[src/rtl/id_pkg.sv]
// Shared definitions for the identifier token generator: character
// constants, moduli of the letter/digit sequences and the FSM encoding.
package id_pkg;

   localparam logic [7:0] CH_a         = 8'h61;
   localparam logic [7:0] CH_0         = 8'h30;
   localparam logic [7:0] SEP_CHAR_DEF = 8'h20;

   localparam int N_LET = 26;
   localparam int N_DIG = 10;
   localparam int LET_W = 5;
   localparam int DIG_W = 4;

   typedef enum logic [1:0] {
      ST_IDLE = 2'd0,
      ST_LET  = 2'd1,
      ST_DIG  = 2'd2,
      ST_SEP  = 2'd3
   } state_t;

   // First letter offset: low five seed bits folded into 0..25.
   function automatic logic [LET_W-1:0] let_start(input logic [7:0] seed);
      logic [LET_W-1:0] s5;
      s5 = seed[4:0];
      return (s5 >= 5'd26) ? s5 - 5'd26 : s5;
   endfunction

   // First digit offset: low four seed bits folded into 0..9.
   function automatic logic [DIG_W-1:0] dig_start(input logic [7:0] seed);
      logic [DIG_W-1:0] s4;
      s4 = seed[3:0];
      return (s4 >= 4'd10) ? s4 - 4'd10 : s4;
   endfunction

endpackage

[src/rtl/id_gen_if.sv]
// Character link between the token generator (producer) and a sink such
// as the identifier recogniser. A beat transfers when valid and ready are
// both high on a rising clock edge.
interface id_gen_if;

   logic [7:0] char_data;
   logic       char_valid;
   logic       char_ready;

   modport master (
      output char_data,
      output char_valid,
      input  char_ready
   );

   modport slave (
      input  char_data,
      input  char_valid,
      output char_ready
   );

endinterface

[src/rtl/id_wrap_ctr.sv]
// Modulo-N counter with synchronous load and increment. Besides the
// current value it exposes the value it will hold after the next edge so
// the owner can register a decoded version of it without extra latency.
module id_wrap_ctr #(
   parameter int N = 10,
   parameter int W = 4
) (
   input  logic         clk,
   input  logic         rst,
   input  logic         i_load,
   input  logic [W-1:0] i_load_val,
   input  logic         i_inc,
   output logic [W-1:0] o_value,
   output logic [W-1:0] o_next
);

   logic [W-1:0] r_value;
   logic [W-1:0] w_next;

   // Load has priority over increment; increment wraps N-1 back to zero.
   always_comb begin
      w_next = r_value;
      if (i_load) begin
         w_next = i_load_val;
      end else if (i_inc) begin
         if (r_value == W'(N - 1)) begin
            w_next = '0;
         end else begin
            w_next = r_value + W'(1);
         end
      end
   end

   // Counter register, cleared by reset.
   always_ff @(posedge clk) begin
      if (rst) begin
         r_value <= '0;
      end else begin
         r_value <= w_next;
      end
   end

   assign o_value = r_value;
   assign o_next  = w_next;

endmodule

[src/rtl/id_gen.sv]
// Identifier token generator: on start it streams LET_N lowercase letters,
// DIG_N decimal digits and one separator over a valid/ready char link.
// Letter and digit values follow wrapping sequences offset by the seed.
module id_gen
   import id_pkg::*;
#(
   parameter int         LEN_W    = 4,
   parameter logic [7:0] SEP_CHAR = SEP_CHAR_DEF
) (
   input  logic             clk,
   input  logic             rst,
   input  logic             i_start,
   input  logic [LEN_W-1:0] i_let_len,
   input  logic [LEN_W-1:0] i_dig_len,
   input  logic [7:0]       i_seed,
   id_gen_if.master         chr_if,
   output logic             o_busy,
   output logic             o_done
);

   localparam logic [LEN_W-1:0] LEN_ONE = {{(LEN_W-1){1'b0}}, 1'b1};

   state_t           r_state;
   state_t           w_state_nxt;
   logic [LEN_W-1:0] r_let_cnt;
   logic [LEN_W-1:0] r_dig_cnt;
   logic [7:0]       r_char;
   logic             r_valid;
   logic             r_done;

   logic             w_accept;
   logic             w_launch;
   logic             w_let_inc;
   logic             w_dig_inc;
   logic [LEN_W-1:0] w_let_len_c;
   logic [LEN_W-1:0] w_dig_len_c;
   logic [LET_W-1:0] w_lp;
   logic [LET_W-1:0] w_lp_nxt;
   logic [DIG_W-1:0] w_dp;
   logic [DIG_W-1:0] w_dp_nxt;
   logic [7:0]       w_char_nxt;

   assign w_accept    = r_valid && chr_if.char_ready;
   assign w_launch    = (r_state == ST_IDLE) && i_start;
   assign w_let_inc   = (r_state == ST_LET) && w_accept;
   assign w_dig_inc   = (r_state == ST_DIG) && w_accept;
   assign w_let_len_c = (i_let_len == '0) ? LEN_ONE : i_let_len;
   assign w_dig_len_c = (i_dig_len == '0) ? LEN_ONE : i_dig_len;

   id_wrap_ctr #(.N(N_LET), .W(LET_W)) u_let_ptr (
      .clk        (clk),
      .rst        (rst),
      .i_load     (w_launch),
      .i_load_val (let_start(i_seed)),
      .i_inc      (w_let_inc),
      .o_value    (w_lp),
      .o_next     (w_lp_nxt)
   );

   id_wrap_ctr #(.N(N_DIG), .W(DIG_W)) u_dig_ptr (
      .clk        (clk),
      .rst        (rst),
      .i_load     (w_launch),
      .i_load_val (dig_start(i_seed)),
      .i_inc      (w_dig_inc),
      .o_value    (w_dp),
      .o_next     (w_dp_nxt)
   );

   // Next-state logic: each phase advances only when its last beat is taken.
   always_comb begin
      w_state_nxt = r_state;
      case (r_state)
         ST_IDLE: if (i_start) w_state_nxt = ST_LET;
         ST_LET:  if (w_accept && (r_let_cnt == LEN_ONE)) w_state_nxt = ST_DIG;
         ST_DIG:  if (w_accept && (r_dig_cnt == LEN_ONE)) w_state_nxt = ST_SEP;
         ST_SEP:  if (w_accept) w_state_nxt = ST_IDLE;
         default: w_state_nxt = ST_IDLE;
      endcase
   end

   // Character that will be on the link next cycle, derived from the next
   // state and next pointer values so the output can be a plain register.
   always_comb begin
      w_char_nxt = 8'h00;
      case (w_state_nxt)
         ST_LET:  w_char_nxt = CH_a + {{(8-LET_W){1'b0}}, w_lp_nxt};
         ST_DIG:  w_char_nxt = CH_0 + {{(8-DIG_W){1'b0}}, w_dp_nxt};
         ST_SEP:  w_char_nxt = SEP_CHAR;
         default: w_char_nxt = 8'h00;
      endcase
   end

   // State register; a reset mid-token drops straight back to idle.
   always_ff @(posedge clk) begin
      if (rst) begin
         r_state <= ST_IDLE;
      end else begin
         r_state <= w_state_nxt;
      end
   end

   // Remaining-beat down-counters, loaded with the clamped lengths at start.
   always_ff @(posedge clk) begin
      if (rst) begin
         r_let_cnt <= '0;
         r_dig_cnt <= '0;
      end else if (w_launch) begin
         r_let_cnt <= w_let_len_c;
         r_dig_cnt <= w_dig_len_c;
      end else begin
         if (w_let_inc) r_let_cnt <= r_let_cnt - LEN_ONE;
         if (w_dig_inc) r_dig_cnt <= r_dig_cnt - LEN_ONE;
      end
   end

   // Output register: char/valid hold while stalled, done pulses after SEP.
   always_ff @(posedge clk) begin
      if (rst) begin
         r_char  <= 8'h00;
         r_valid <= 1'b0;
         r_done  <= 1'b0;
      end else begin
         r_char  <= w_char_nxt;
         r_valid <= (w_state_nxt != ST_IDLE);
         r_done  <= (r_state == ST_SEP) && w_accept;
      end
   end

   assign chr_if.char_data  = r_char;
   assign chr_if.char_valid = r_valid;
   assign o_busy            = (r_state != ST_IDLE);
   assign o_done            = r_done;

endmodule

[src/flat_wrapper.sv]
// flat-port wrapper written by rule: the top's interface ports become plain ports
module id_gen_flat import id_pkg::*;
#(
   parameter int         LEN_W    = 4,
   parameter logic [7:0] SEP_CHAR = SEP_CHAR_DEF
)
  (clk, rst, i_start, i_let_len, i_dig_len, i_seed, o_busy, o_done, chr_if_char_data, chr_if_char_valid, chr_if_char_ready);
  id_gen_if chr_if_i ();
  input  logic clk;
  input  logic rst;
  input  logic i_start;
  input  logic [LEN_W-1:0] i_let_len;
  input  logic [LEN_W-1:0] i_dig_len;
  input  logic [7:0] i_seed;
  output logic o_busy;
  output logic o_done;
  output wire logic [$bits(chr_if_i.char_data)-1:0] chr_if_char_data;
  output wire logic [$bits(chr_if_i.char_valid)-1:0] chr_if_char_valid;
  input wire logic [$bits(chr_if_i.char_ready)-1:0] chr_if_char_ready;
  assign chr_if_char_data = chr_if_i.char_data;
  assign chr_if_char_valid = chr_if_i.char_valid;
  assign chr_if_i.char_ready = chr_if_char_ready;
  id_gen #(.LEN_W(LEN_W), .SEP_CHAR(SEP_CHAR)) u_core (.clk(clk), .rst(rst), .i_start(i_start), .i_let_len(i_let_len), .i_dig_len(i_dig_len), .i_seed(i_seed), .chr_if(chr_if_i), .o_busy(o_busy), .o_done(o_done));
endmodule
[config.mk]
export PLATFORM = ihp-sg13g2
export DESIGN_NAME = id_gen_flat
export DESIGN_NICKNAME = d
export VERILOG_FILES = /design/src/rtl/id_pkg.sv /design/src/rtl/id_gen_if.sv /design/src/rtl/id_wrap_ctr.sv /design/src/rtl/id_gen.sv /design/src/flat_wrapper.sv
export SDC_FILE = /design/constraint.sdc
export NUM_CORES = 1
export LEC_CHECK = 0
export ABC_AREA = 1
export BUFFER_PORTS_ARGS = -buffer_cell sg13g2_buf_2
export CAP_MARGIN = 20
export CORE_AREA = 20 20 98 101
export CTS_CLUSTER_DIAMETER = 120
export DETAILED_ROUTE_END_ITERATION = 16
export DIE_AREA = 0 0 118 121
export PLACE_DENSITY = 0.79
export SLEW_MARGIN = 20
export SYNTH_ARGS = -nofsm -noshare
export SYNTH_HDL_FRONTEND = slang
export SYNTH_HIERARCHICAL = 1
export SYNTH_SLANG_ARGS = --single-unit
[constraint.sdc]
create_clock -name clk -period 2.25 [get_ports clk]
set_clock_uncertainty 0.1 [all_clocks]
set_input_delay 0.45 -clock clk [delete_from_list [all_inputs] [get_ports clk]]
set_output_delay 0.45 -clock clk [all_outputs]
set_load 0.05 [all_outputs]
==> impl_metrics.env, run 1 <==
export IMPL_status="completed"
export IMPL_io_pins=31
export IMPL_final_fill_count=319
export IMPL_antennaDiodeCount=0
export IMPL_yosysWarnings=6
export IMPL_fp_dieArea_mm2=0.0143
export IMPL_initial_core_util_pct=56.2
export IMPL_cap_violations=0
export IMPL_post_synth_inst_count=257
export IMPL_rsz0062_at_grt="no"
export IMPL_totalNegativeSetupSlack_ns=0
export IMPL_vias_in_the_first_global_route=1661
export IMPL_synth_area_per_cell_um2=12.8
export IMPL_numClockSinks=29
export IMPL_antenna_found_initial=0
export IMPL_dp_hpwl_um=4580
export IMPL_tritoncts_clock_tree="built"
export IMPL_drt_antenna_violating_nets=0
export IMPL_fin_total_pwr_uw=1210
export IMPL_cts_made_buffers=9
export IMPL_root_buffer="sg13g2_buf_4"
export IMPL_ctsHtreeMaxLevel=3
export IMPL_clk_pin_slew_worst_paths_ns=0.04
export IMPL_holdBufCountCts=0
export IMPL_coreArea_mm2=0.00588
export IMPL_worstSetupPathType="in2reg"
export IMPL_vias_per_cell=5.07
export IMPL_number_of_max_fanout_violations_in_the_final_report=0
export IMPL_num_vias=1674
export IMPL_place_port_buffers=27
export IMPL_power_density_mw_per_mm2=307
export IMPL_critical_path_arrival_ns=1.82
export IMPL_worstHoldPathCells=2
export IMPL_synth_top_cells_by_area="sg13g2_dfrbpq_1 (43%), sg13g2_nand2_1 (11%), sg13g2_a21oi_1 (9.1%), sg13g2_inv_1 (6.4%), sg13g2_nand3_1 (4.7%)"
export IMPL_slowest_delay_ns=0.24
export IMPL_finalWorstPathRequiredPeriod_ns=1.85
export IMPL_cp_required_ns=2.22
export IMPL_wl_per_cell_um=17.4
export IMPL_rows=20
export IMPL_area_added_between_synthesis_and_finish_pct=19.3
export IMPL_tapcell_inserted=0
export IMPL_ff_latch_area_mm2=0.00142
export IMPL_p_leak_uw=0.135
export IMPL_first_pass_iters=4
export IMPL_synth_seq_cells=29
export IMPL_postCtsSetupBuffers=0
export IMPL_wirelength_um=5730
export IMPL_final_setup_violating_endpoints=0
export IMPL_vdd_drop_max_mv=2.67
export IMPL_cts_resized=0
export IMPL_grtUsageTotal_pct=6.06
export IMPL_worstHoldPathType="reg2reg"
export IMPL_crit_path_top_delay_cell="sg13g2_nor3_1"
export IMPL_grt_pass1_wl_um=9410
export IMPL_dieHeight_um=121
export IMPL_worstRegToRegCells=14
export IMPL_critical_path_cell_chain="buf_2, nand2_2, nor2_2, nand2_2, nor2_1, inv_1, nand2_1, nand3_1, nand2_1, nand3_1, nor3_1, inv_1, nor3_1"
export IMPL_grt_max_degree=9
export IMPL_floorplan_die_width_um=118
export IMPL_clock_latency_ns=0.21
export IMPL_cp_start_kind="input pin"
export IMPL_drive_above_1_share_pct=18.8
export IMPL_crit_buf_inv=3
export IMPL_synth_top_cells_by_count="sg13g2_nand2_1 (49), sg13g2_inv_1 (39), sg13g2_a21oi_1 (33)"
export IMPL_period_utilization_post_route_pct=82.0
export IMPL_dominantRegCellSynth="sg13g2_dfrbpq_1"
export IMPL_post_synth_num_cell_types=22
export IMPL_synth_largest_area_cell="sg13g2_dfrbpq_1"
export IMPL_multi_input_area_mm2=0.00162
export IMPL_max_clock_path_buffers=2
export IMPL_cp_max_fo=7
export IMPL_detail_route_iter0_violations=74
export IMPL_syn_area_mm2=0.00330
export IMPL_worst_pin_slew_ns=0.270
export IMPL_timing_hold_violations_final=0
export IMPL_max_slew_margin_rel_pct=89.2
export IMPL_timing_critical_path_depth=13
export IMPL_synth_most_common_cell="sg13g2_nand2_1"
export IMPL_ys_seq_area_share_pct=43.0
export IMPL_final_nets=349
export IMPL_max_freq_mhz=542
export IMPL_post_route_drc_count=0
export IMPL_report_final_slew_viol_count=0
export IMPL_cp_top_family="simple AND/OR/NAND/NOR gates"
export IMPL_grt_overflow_total=0
export IMPL_critPathCaptureType="register"
export IMPL_place_congestion=0.487
export IMPL_synthDominantCellAreaShare_pct=43.0
## worst paths after layout
| path | from | endpoint | slack [ns] |
|---|---|---|---|
| min | u_core/r_let_cnt[2]$_SDFFE_PP0P_ | u_core/r_let_cnt[2]$_SDFFE_PP0P_ | 0.23 |
| max | chr_if_char_ready | u_core/chr_if.char_data[7]$_SDFF_PP0_ | 0.40 |
| max reg2reg | u_core/r_state[0]$_SDFF_PP0_ | u_core/chr_if.char_data[7]$_SDFF_PP0_ | 0.41 |
| min reg2reg | u_core/r_let_cnt[2]$_SDFFE_PP0P_ | u_core/r_let_cnt[2]$_SDFFE_PP0P_ | 0.23 |
## cells in the final DEF, fill, tap and decap left out
cell / count
sg13g2_buf_4: 9
sg13g2_nand2b_2: 1
sg13g2_nand2_2: 11
sg13g2_nor2b_1: 4
sg13g2_a22oi_1: 5
sg13g2_o21ai_1: 13
sg13g2_xnor2_1: 4
sg13g2_nor2_2: 8
sg13g2_nand3_1: 17
sg13g2_tiehi: 29
sg13g2_nor3_2: 1
sg13g2_buf_1: 8
sg13g2_nand2b_1: 4
sg13g2_a21oi_1: 33
sg13g2_inv_1: 42
sg13g2_nand3b_1: 1
sg13g2_nor4_1: 2
sg13g2_nand2_1: 49
sg13g2_xor2_1: 1
sg13g2_dfrbpq_1: 29
sg13g2_nor3_1: 6
sg13g2_inv_2: 4
sg13g2_buf_2: 27
sg13g2_nor2_1: 21
sg13g2_nor2b_2: 1
## power breakdown
| part | total, uW | switching, uW | internal [uW] |
|---|---|---|---|
| registers | 756 | 15.5 | 740 |
| clock network | 273 | 123 | 150 |
| logic | 180 | 117 | 62.2 |
## registers in the layout, indices dropped and copies added (netlist names)
register and count:
u_core/chr_if.char_data 8, u_core/chr_if.char_valid 1, u_core/o_done 1, u_core/r_dig_cnt 4, u_core/r_let_cnt 4, u_core/r_state 2, u_core/u_dig_ptr/o_value 4, u_core/u_let_ptr/o_value 5
## routing by layer
layer	track usage, %	share of wire [%]	routed length (um)
Metal5	0	0	0
Metal4	0	1.7	98
Metal3	8.88	42	2400
Metal2	16.5	56	3240
## cell type report
| cell class | count | area share, % |
|---|---|---|
| Sequential cell | 29 | 36.0 |
| Inverter | 43 | 6.12 |
| Tie cell | 29 | 5.34 |
| Multi-Input combinational cell | 182 | 41.1 |
| Clock buffer | 9 | 3.31 |
| Timing Repair Buffer | 35 | 7.69 |
| Clock inverter | 3 | 0.414 |
## tightest hold or removal path: cells and delay by family (launching register included)
family	cells	cell delay [ns]
DFF	1	0.19
and+or+nand+nor	1	0.05
AOI/OAI and AO/OA	1	0.05
## kinds of logic (layout without fill, tap and decap cells)
family,after synthesis,after routing,share of synthesized area [%]
buffers and inverters,43,90,7.31
and+or+nand+nor,126,126,32.5
other,3,29,0.659
DFF,29,29,43.0
xor gates and xnor gates,5,5,2.20
AOI/OAI and AO/OA,51,51,14.3
## metrics by stage
step | setup slack, ns | cell area, um2 | hold slack [ns] | util, % | instances
2_1_floorplan | 0.487 | 3490 | 0.181 | - | 283
3_5_place_dp | 0.177 | 3790 | 0.211 | 64.5 | 318
5_1_grt | 0.201 | 3940 | 0.252 | 67.0 | 330
4_1_cts | 0.407 | 3940 | 0.227 | 67.0 | 330
6_report | 0.404 | 3940 | 0.231 | 67.0 | 330
3_3_place_gp | 0.240 | 3790 | 0.204 | 64.5 | 318
(Power assumes the default switching activity.)
==> run 2, diff against run 1 <==
==> constraint.sdc (replaced) <==
create_clock -name clk -period 1.7 [get_ports clk]
set_clock_uncertainty 0.1 [all_clocks]
set_input_delay 0.34 -clock clk [delete_from_list [all_inputs] [get_ports clk]]
set_output_delay 0.34 -clock clk [all_outputs]
set_load 0.05 [all_outputs]
==> impl_metrics.env, run 2 (synthesis results as in run 1) <==
export IMPL_clock_latency_ns=0.22
export IMPL_rows=20
export IMPL_period_utilization_post_route_pct=96.0
export IMPL_detail_route_iter0_violations=57
export IMPL_vdd_drop_max_mv=5.07
export IMPL_grt_pass1_wl_um=9220
export IMPL_worstSetupPathType="reg2reg"
export IMPL_place_port_buffers=27
export IMPL_area_added_between_synthesis_and_finish_pct=24.1
export IMPL_vias_in_the_first_global_route=1757
export IMPL_cts_made_buffers=9
export IMPL_holdCritStartpoint="rst"
export IMPL_largest_register_ff_count=8
export IMPL_dieHeight_um=121
export IMPL_cp_top_family="simple AND/OR/NAND/NOR gates"
export IMPL_slowest_delay_ns=0.19
export IMPL_status="completed"
export IMPL_tapcell_inserted=0
export IMPL_wl_per_cell_um=16.6
export IMPL_first_pass_iters=4
export IMPL_vias_per_cell=5.17
export IMPL_num_vias=1782
export IMPL_totalNegativeSetupSlack_ns=0
export IMPL_critPathCaptureType="register"
export IMPL_post_route_drc_count=0
export IMPL_root_buffer="sg13g2_buf_4"
export IMPL_dp_hpwl_um=4520
export IMPL_drt_antenna_violating_nets=0
export IMPL_mostFrequentLayoutCells="sg13g2_nand2_1 (47), sg13g2_inv_1 (39), sg13g2_a21oi_1 (33)"
export IMPL_wirelength_um=5730
export IMPL_placed_cells_incl_taps=329
export IMPL_metal2Wirelength_um=2990
export IMPL_crit_buf_inv=5
export IMPL_worstHoldPathType="in2reg"
export IMPL_power_density_mw_per_mm2=394
export IMPL_grt_max_degree=9
export IMPL_whs_endpoint="u_core/r_let_cnt[1]$_SDFFE_PP0P_"
export IMPL_drive_above_1_share_pct=22.0
export IMPL_timing_hold_violations_final=0
export IMPL_finalWorstPathRequiredPeriod_ns=1.63
export IMPL_io_pins=31
export IMPL_ctsHtreeMaxLevel=3
export IMPL_final_common_cell="sg13g2_nand2_1"
export IMPL_cp_max_fo=4
export IMPL_floorplan_die_width_um=118
export IMPL_final_setup_violating_endpoints=0
export IMPL_fp_dieArea_mm2=0.0143
export IMPL_clk_pin_slew_worst_paths_ns=0.04
export IMPL_crit_path_top_delay_cell="sg13g2_dfrbpq_2"
export IMPL_coreArea_mm2=0.00588
export IMPL_numClockSinks=29
export IMPL_cap_violations=0
export IMPL_antenna_found_initial=0
export IMPL_post_route_cell_area_mm2=0.00410
export IMPL_detailroute_wirelength_metal3_um=2480
export IMPL_rrSetupSlack_ns=0.07
export IMPL_route_metal4_wl_um=257
export IMPL_max_clock_path_buffers=2
export IMPL_worstReg2RegEnd="u_core/chr_if.char_data[7]$_SDFF_PP0_"
export IMPL_grtUsageTotal_pct=5.92
export IMPL_post_route_util_pct=69.7
export IMPL_place_congestion=0.486
export IMPL_critical_path_cell_chain="inv_2, nor2_2, inv_2, nor2_2, nand2_2, nor2_2, inv_2, nand2_2, nand3_1, nand2_2, nand3_1, buf_1, nor3_2, inv_1, nor3_2"
export IMPL_antennaDiodeCount=0
export IMPL_ff_latch_area_mm2=0.00142
export IMPL_cp_required_ns=1.68
export IMPL_initial_core_util_pct=56.2
export IMPL_grt_overflow_total=0
export IMPL_finalNonFillerCells=345
export IMPL_worstHoldPathCells=2
export IMPL_critical_path_arrival_ns=1.61
export IMPL_p_leak_uw=0.125
export IMPL_worst_pin_slew_ns=0.279
export IMPL_number_of_max_fanout_violations_in_the_final_report=0
export IMPL_final_fill_count=326
export IMPL_tritoncts_clock_tree="built"
export IMPL_max_freq_mhz=613
export IMPL_multi_input_area_mm2=0.00165
export IMPL_worstReg2RegStart="u_core/r_state[0]$_SDFF_PP0_"
export IMPL_worst_hold_slack_ns=0.219
export IMPL_worstRegToRegCells=15
export IMPL_report_final_slew_viol_count=0
export IMPL_final_nets=364
export IMPL_max_slew_margin_rel_pct=88.9
export IMPL_detailed_place_area_mm2=0.00388
export IMPL_cp_start_kind="register"
[run 2: changes by cell type in the layout (fill, tap and decap cells not counted), moves of 3 or more]
cell	delta
sg13g2_inv_1	-3
sg13g2_nor2_1	-4
sg13g2_buf_1	+14
sg13g2_nor2_2	+4
sg13g2_inv_2	+3
[run 2: area by class of cell]
class	instances	share of cell area (%)
Inverter	43	6.02
Timing Repair Buffer	50	10.1
Clock inverter	3	0.399
Clock buffer	9	3.19
Multi-Input combinational cell	182	40.4
Sequential cell	29	34.8
Tie cell	29	5.14
[run 2: worst reg2reg max path: cells and delay by family (launching register included)]
kind / cells / stage delay, ns
buffers and inverters: 5 / 0.30
DFF: 1 / 0.19
and+or+nand+nor: 10 / 0.90
[run 2: routing by layer]
layer   vias to the layer above  share of wire (%)  GRT usage, %
Metal1                      986                  -             -
Metal2                      757                 52          15.2
Metal5                        -                  0             0
Metal4                        0                4.5             0
Metal3                       39                 43          9.33
[run 2: how the worst max path moves through the flow]
stage,start,end,slack [ns],cells after the start
CTS,u_core/r_state[1]$_SDFF_PP0_,u_core/chr_if.char_data[7]$_SDFF_PP0_,0.06,13
global placement,chr_if_char_ready,u_core/chr_if.char_data[4]$_SDFF_PP0_,0.03,14
detailed placement,chr_if_char_ready,u_core/chr_if.char_data[7]$_SDFF_PP0_,-0.01,13
finish,u_core/r_state[0]$_SDFF_PP0_,u_core/chr_if.char_data[7]$_SDFF_PP0_,0.07,15
global route,u_core/r_state[0]$_SDFF_PP0_,u_core/chr_if.char_data[7]$_SDFF_PP0_,-0.05,15
floorplan,u_core/chr_if.char_valid$_SDFF_PP0_,u_core/chr_if.char_data[4]$_SDFF_PP0_,0.006,13
[run 2: timing repair]
item / in CTS / in global routing
setup buffers: 0 / 4
resized for setup: 0 / 13
hold buffers: 0 / 0
setup endpoints to repair: 0 / 6
endpoints found under the hold margin: 0 / 0
[run 2: where the power goes]
| group | internal, uW | total [uW] | switching [uW] |
|---|---|---|---|
| clock network | 198 | 365 | 166 |
| registers | 980 | 999 | 19.0 |
| logic | 89.5 | 252 | 162 |
| total | 1270 | 1620 | 347 |
[run 2: metrics by stage]
| step | setup WS [ns] | power (uW) |
|---|---|---|
| 6_report | 0.0677 | 1620 |
| 5_1_grt | -0.0468 | 1690 |
| 4_1_cts | 0.0559 | 1620 |
| 3_5_place_dp | -0.0128 | 1250 |
| 3_3_place_gp | 0.0287 | 1250 |
| 2_1_floorplan | 0.00643 | 1180 |
==> run 3, diff against run 2 <==
--- a/config.mk
+++ b/config.mk
@@ -8,13 +8,14 @@
 export ABC_AREA = 1
 export BUFFER_PORTS_ARGS = -buffer_cell sg13g2_buf_2
 export CAP_MARGIN = 20
-export CORE_AREA = 20 20 98 101
+export CORE_AREA = 20 20 96 99
 export CTS_CLUSTER_DIAMETER = 120
 export DETAILED_ROUTE_END_ITERATION = 16
-export DIE_AREA = 0 0 118 121
+export DIE_AREA = 0 0 116 119
+export HOLD_SLACK_MARGIN = 0.02
 export PLACE_DENSITY = 0.79
+export SKIP_LAST_GASP = 1
 export SLEW_MARGIN = 20
 export SYNTH_ARGS = -nofsm -noshare
 export SYNTH_HDL_FRONTEND = slang
-export SYNTH_HIERARCHICAL = 1
 export SYNTH_SLANG_ARGS = --single-unit
==> impl_metrics.env, run 3 <==
export IMPL_cp_start_kind="register"
export IMPL_root_buffer="sg13g2_buf_4"
export IMPL_grt_overflow_total=0
export IMPL_rrSetupSlack_ns=0.25
export IMPL_synth_seq_cells=29
export IMPL_post_synth_num_cell_types=30
export IMPL_worstReg2RegEnd="u_core.chr_if.char_data[0]$_SDFF_PP0_"
export IMPL_power_density_mw_per_mm2=411
export IMPL_critPathCaptureType="register"
export IMPL_post_synth_inst_count=224
export IMPL_ctsHtreeMaxLevel=3
export IMPL_vias_per_cell=5.26
export IMPL_rows=20
export IMPL_drt_antenna_violating_nets=0
export IMPL_drive_above_1_share_pct=23.3
export IMPL_largest_register_ff_count=8
export IMPL_rsz0062_at_grt="no"
export IMPL_dieHeight_um=119
export IMPL_number_of_max_fanout_violations_in_the_final_report=0
export IMPL_syn_area_mm2=0.00315
export IMPL_endpoint="u_core.chr_if.char_data[0]$_SDFF_PP0_"
export IMPL_tritoncts_clock_tree="built"
export IMPL_first_pass_iters=4
export IMPL_area_added_between_synthesis_and_finish_pct=20.1
export IMPL_ys_seq_area_share_pct=45.1
export IMPL_postCtsSetupBuffers=0
export IMPL_detail_route_iter0_violations=55
export IMPL_timing_hold_violations_final=0
export IMPL_dp_worst_setup_slack_ns=0.0737
export IMPL_synth_area_per_cell_um2=14.1
export IMPL_cp_max_fo=4
export IMPL_detailed_place_area_mm2=0.00363
export IMPL_synth_most_common_cell="sg13g2_nand2_1"
export IMPL_post_route_drc_count=0
export IMPL_p_leak_uw=0.137
export IMPL_cts_made_buffers=9
export IMPL_worstRegToRegCells=6
export IMPL_num_vias=1557
export IMPL_antennaDiodeCount=0
export IMPL_synth_largest_area_cell="sg13g2_dfrbpq_1"
export IMPL_status="completed"
export IMPL_cp_required_ns=1.69
export IMPL_max_clock_path_buffers=2
export IMPL_timing_final_ws_setup_ns=0.248
export IMPL_finalWorstPathRequiredPeriod_ns=1.45
export IMPL_place_port_buffers=27
export IMPL_dominantRegCellSynth="sg13g2_dfrbpq_1"
export IMPL_post_route_cell_area_mm2=0.00378
export IMPL_crit_path_launch="u_core.r_let_cnt[1]$_SDFFE_PP0P_"
export IMPL_grtUsageTotal_pct=5.77
export IMPL_period_utilization_post_route_pct=85.4
export IMPL_wirelength_um=5440
export IMPL_grt_pass1_wl_um=8880
export IMPL_critical_path_arrival_ns=1.44
export IMPL_floorplan_die_width_um=116
export IMPL_max_freq_mhz=689
export IMPL_numClockSinks=29
export IMPL_worstReg2RegStart="u_core.r_let_cnt[1]$_SDFFE_PP0P_"
export IMPL_tapcell_inserted=0
export IMPL_mostFrequentLayoutCells="sg13g2_nand2_1 (33), sg13g2_nor2_1 (29), sg13g2_buf_2 (29), sg13g2_dfrbpq_1 (29), sg13g2_tiehi (29)"
export IMPL_initial_core_util_pct=54.9
export IMPL_clk_pin_slew_worst_paths_ns=0.04
export IMPL_worstHoldPathType="in2reg"
export IMPL_synth_top_cells_by_count="sg13g2_nand2_1 (33), sg13g2_dfrbpq_1 (29), sg13g2_nor2_1 (29)"
export IMPL_coreArea_mm2=0.00573
export IMPL_io_pins=31
export IMPL_dp_hpwl_um=4580
export IMPL_final_nets=315
export IMPL_fp_dieArea_mm2=0.0138
export IMPL_final_setup_violating_endpoints=0
export IMPL_cts_resized=0
export IMPL_worst_pin_slew_ns=0.276
export IMPL_wl_per_cell_um=18.4
export IMPL_max_slew_margin_rel_pct=89.0
export IMPL_grt_max_degree=9
export IMPL_final_common_cell="sg13g2_nand2_1"
export IMPL_vdd_drop_max_mv=6.46
export IMPL_holdBufCountCts=0
export IMPL_yosysWarnings=1
export IMPL_place_congestion=0.519
export IMPL_synth_top_cells_by_area="sg13g2_dfrbpq_1 (45%), sg13g2_nand2_1 (7.6%), sg13g2_nor2_1 (6.7%), sg13g2_a21oi_1 (4.6%), sg13g2_nand3_1 (3.7%)"
export IMPL_synthDominantCellAreaShare_pct=45.1
export IMPL_vias_in_the_first_global_route=1512
export IMPL_antenna_found_initial=0
export IMPL_totalNegativeSetupSlack_ns=0
export IMPL_worstSetupPathType="reg2reg"
export IMPL_cap_violations=0
export IMPL_clock_latency_ns=0.21
export IMPL_report_final_slew_viol_count=0
==> run 3: cell types whose count changed after synthesis, moves of 4 or more <==
cell,before,now
sg13g2_inv_1,39,21
sg13g2_a21oi_1,33,16
sg13g2_nand2_1,49,33
sg13g2_nor2_1,21,29
sg13g2_a221oi_1,0,6
sg13g2_nand3_1,17,13
==> run 3: cells by family (layout without fill, tap and decap cells) <==
kind of cell,Yosys count,in the layout,synth area share (%)
and+or+nand+nor,116,116,32.2
other,1,29,0.231
xor gates and xnor gates,3,3,1.38
DFF,29,29,45.1
buffers and inverters,31,75,6.28
AOI/OAI and AO/OA,44,44,14.8
==> run 3: power by group <==
group          internal, uW  switching, uW
Combinational          72.8            134
Sequential              973           16.7
Clock                   198            160
==> run 3: cell type report <==
type	instances	area (um2)
Sequential cell	29	1420
Timing Repair Buffer	36	314
Multi-Input combinational cell	163	1520
Inverter	27	165
Clock buffer	9	131
Fill cell	315	1950
Clock inverter	3	16.3
Tie cell	29	210
==> run 3: per-layer routing <==
metal	part of all wire [%]	vias to the layer above	wire length (um)	GRT usage (%)
Metal5	0	-	0	0
Metal4	0.86	0	47	0
Metal3	42	14	2300	8.51
Metal2	57	671	3100	15.6
Metal1	-	872	-	-
==> run 3: worst min-delay path by stage <==
| stage | from | end | cells past startpoint |
|---|---|---|---|
| finish | rst | u_core.o_done$_SDFF_PP0_ | 2 |
| global placement | u_core.r_let_cnt[1]$_SDFFE_PP0P_ | u_core.r_let_cnt[1]$_SDFFE_PP0P_ | 2 |
| CTS | rst | u_core.o_done$_SDFF_PP0_ | 2 |
| floorplan | u_core.r_let_cnt[1]$_SDFFE_PP0P_ | u_core.r_let_cnt[1]$_SDFFE_PP0P_ | 2 |
| global route | rst | u_core.o_done$_SDFF_PP0_ | 2 |
| detailed placement | u_core.r_let_cnt[1]$_SDFFE_PP0P_ | u_core.r_let_cnt[1]$_SDFFE_PP0P_ | 2 |
==> run 3: worst max-delay path, cell delays in order, from the launching register on <==
cell and delay (ns):
sg13g2_dfrbpq_1 0.19, sg13g2_nor3_1 0.12, sg13g2_nand4_1 0.16, sg13g2_a221oi_1 0.29, sg13g2_nand2_1 0.23, sg13g2_a21o_1 0.16
sg13g2_a21oi_1 0.07
==> run 3: metrics by stage <==
step	hold slack (ns)	utilization (%)	std cells	power [uW]
after floorplan	0.193	-	252	1140
after global placement	0.219	63.4	284	1200
after detailed placement	0.222	63.4	284	1210
after CTS	0.179	65.9	296	1560
after global routing	0.173	65.9	296	1620
final	0.186	65.9	296	1560
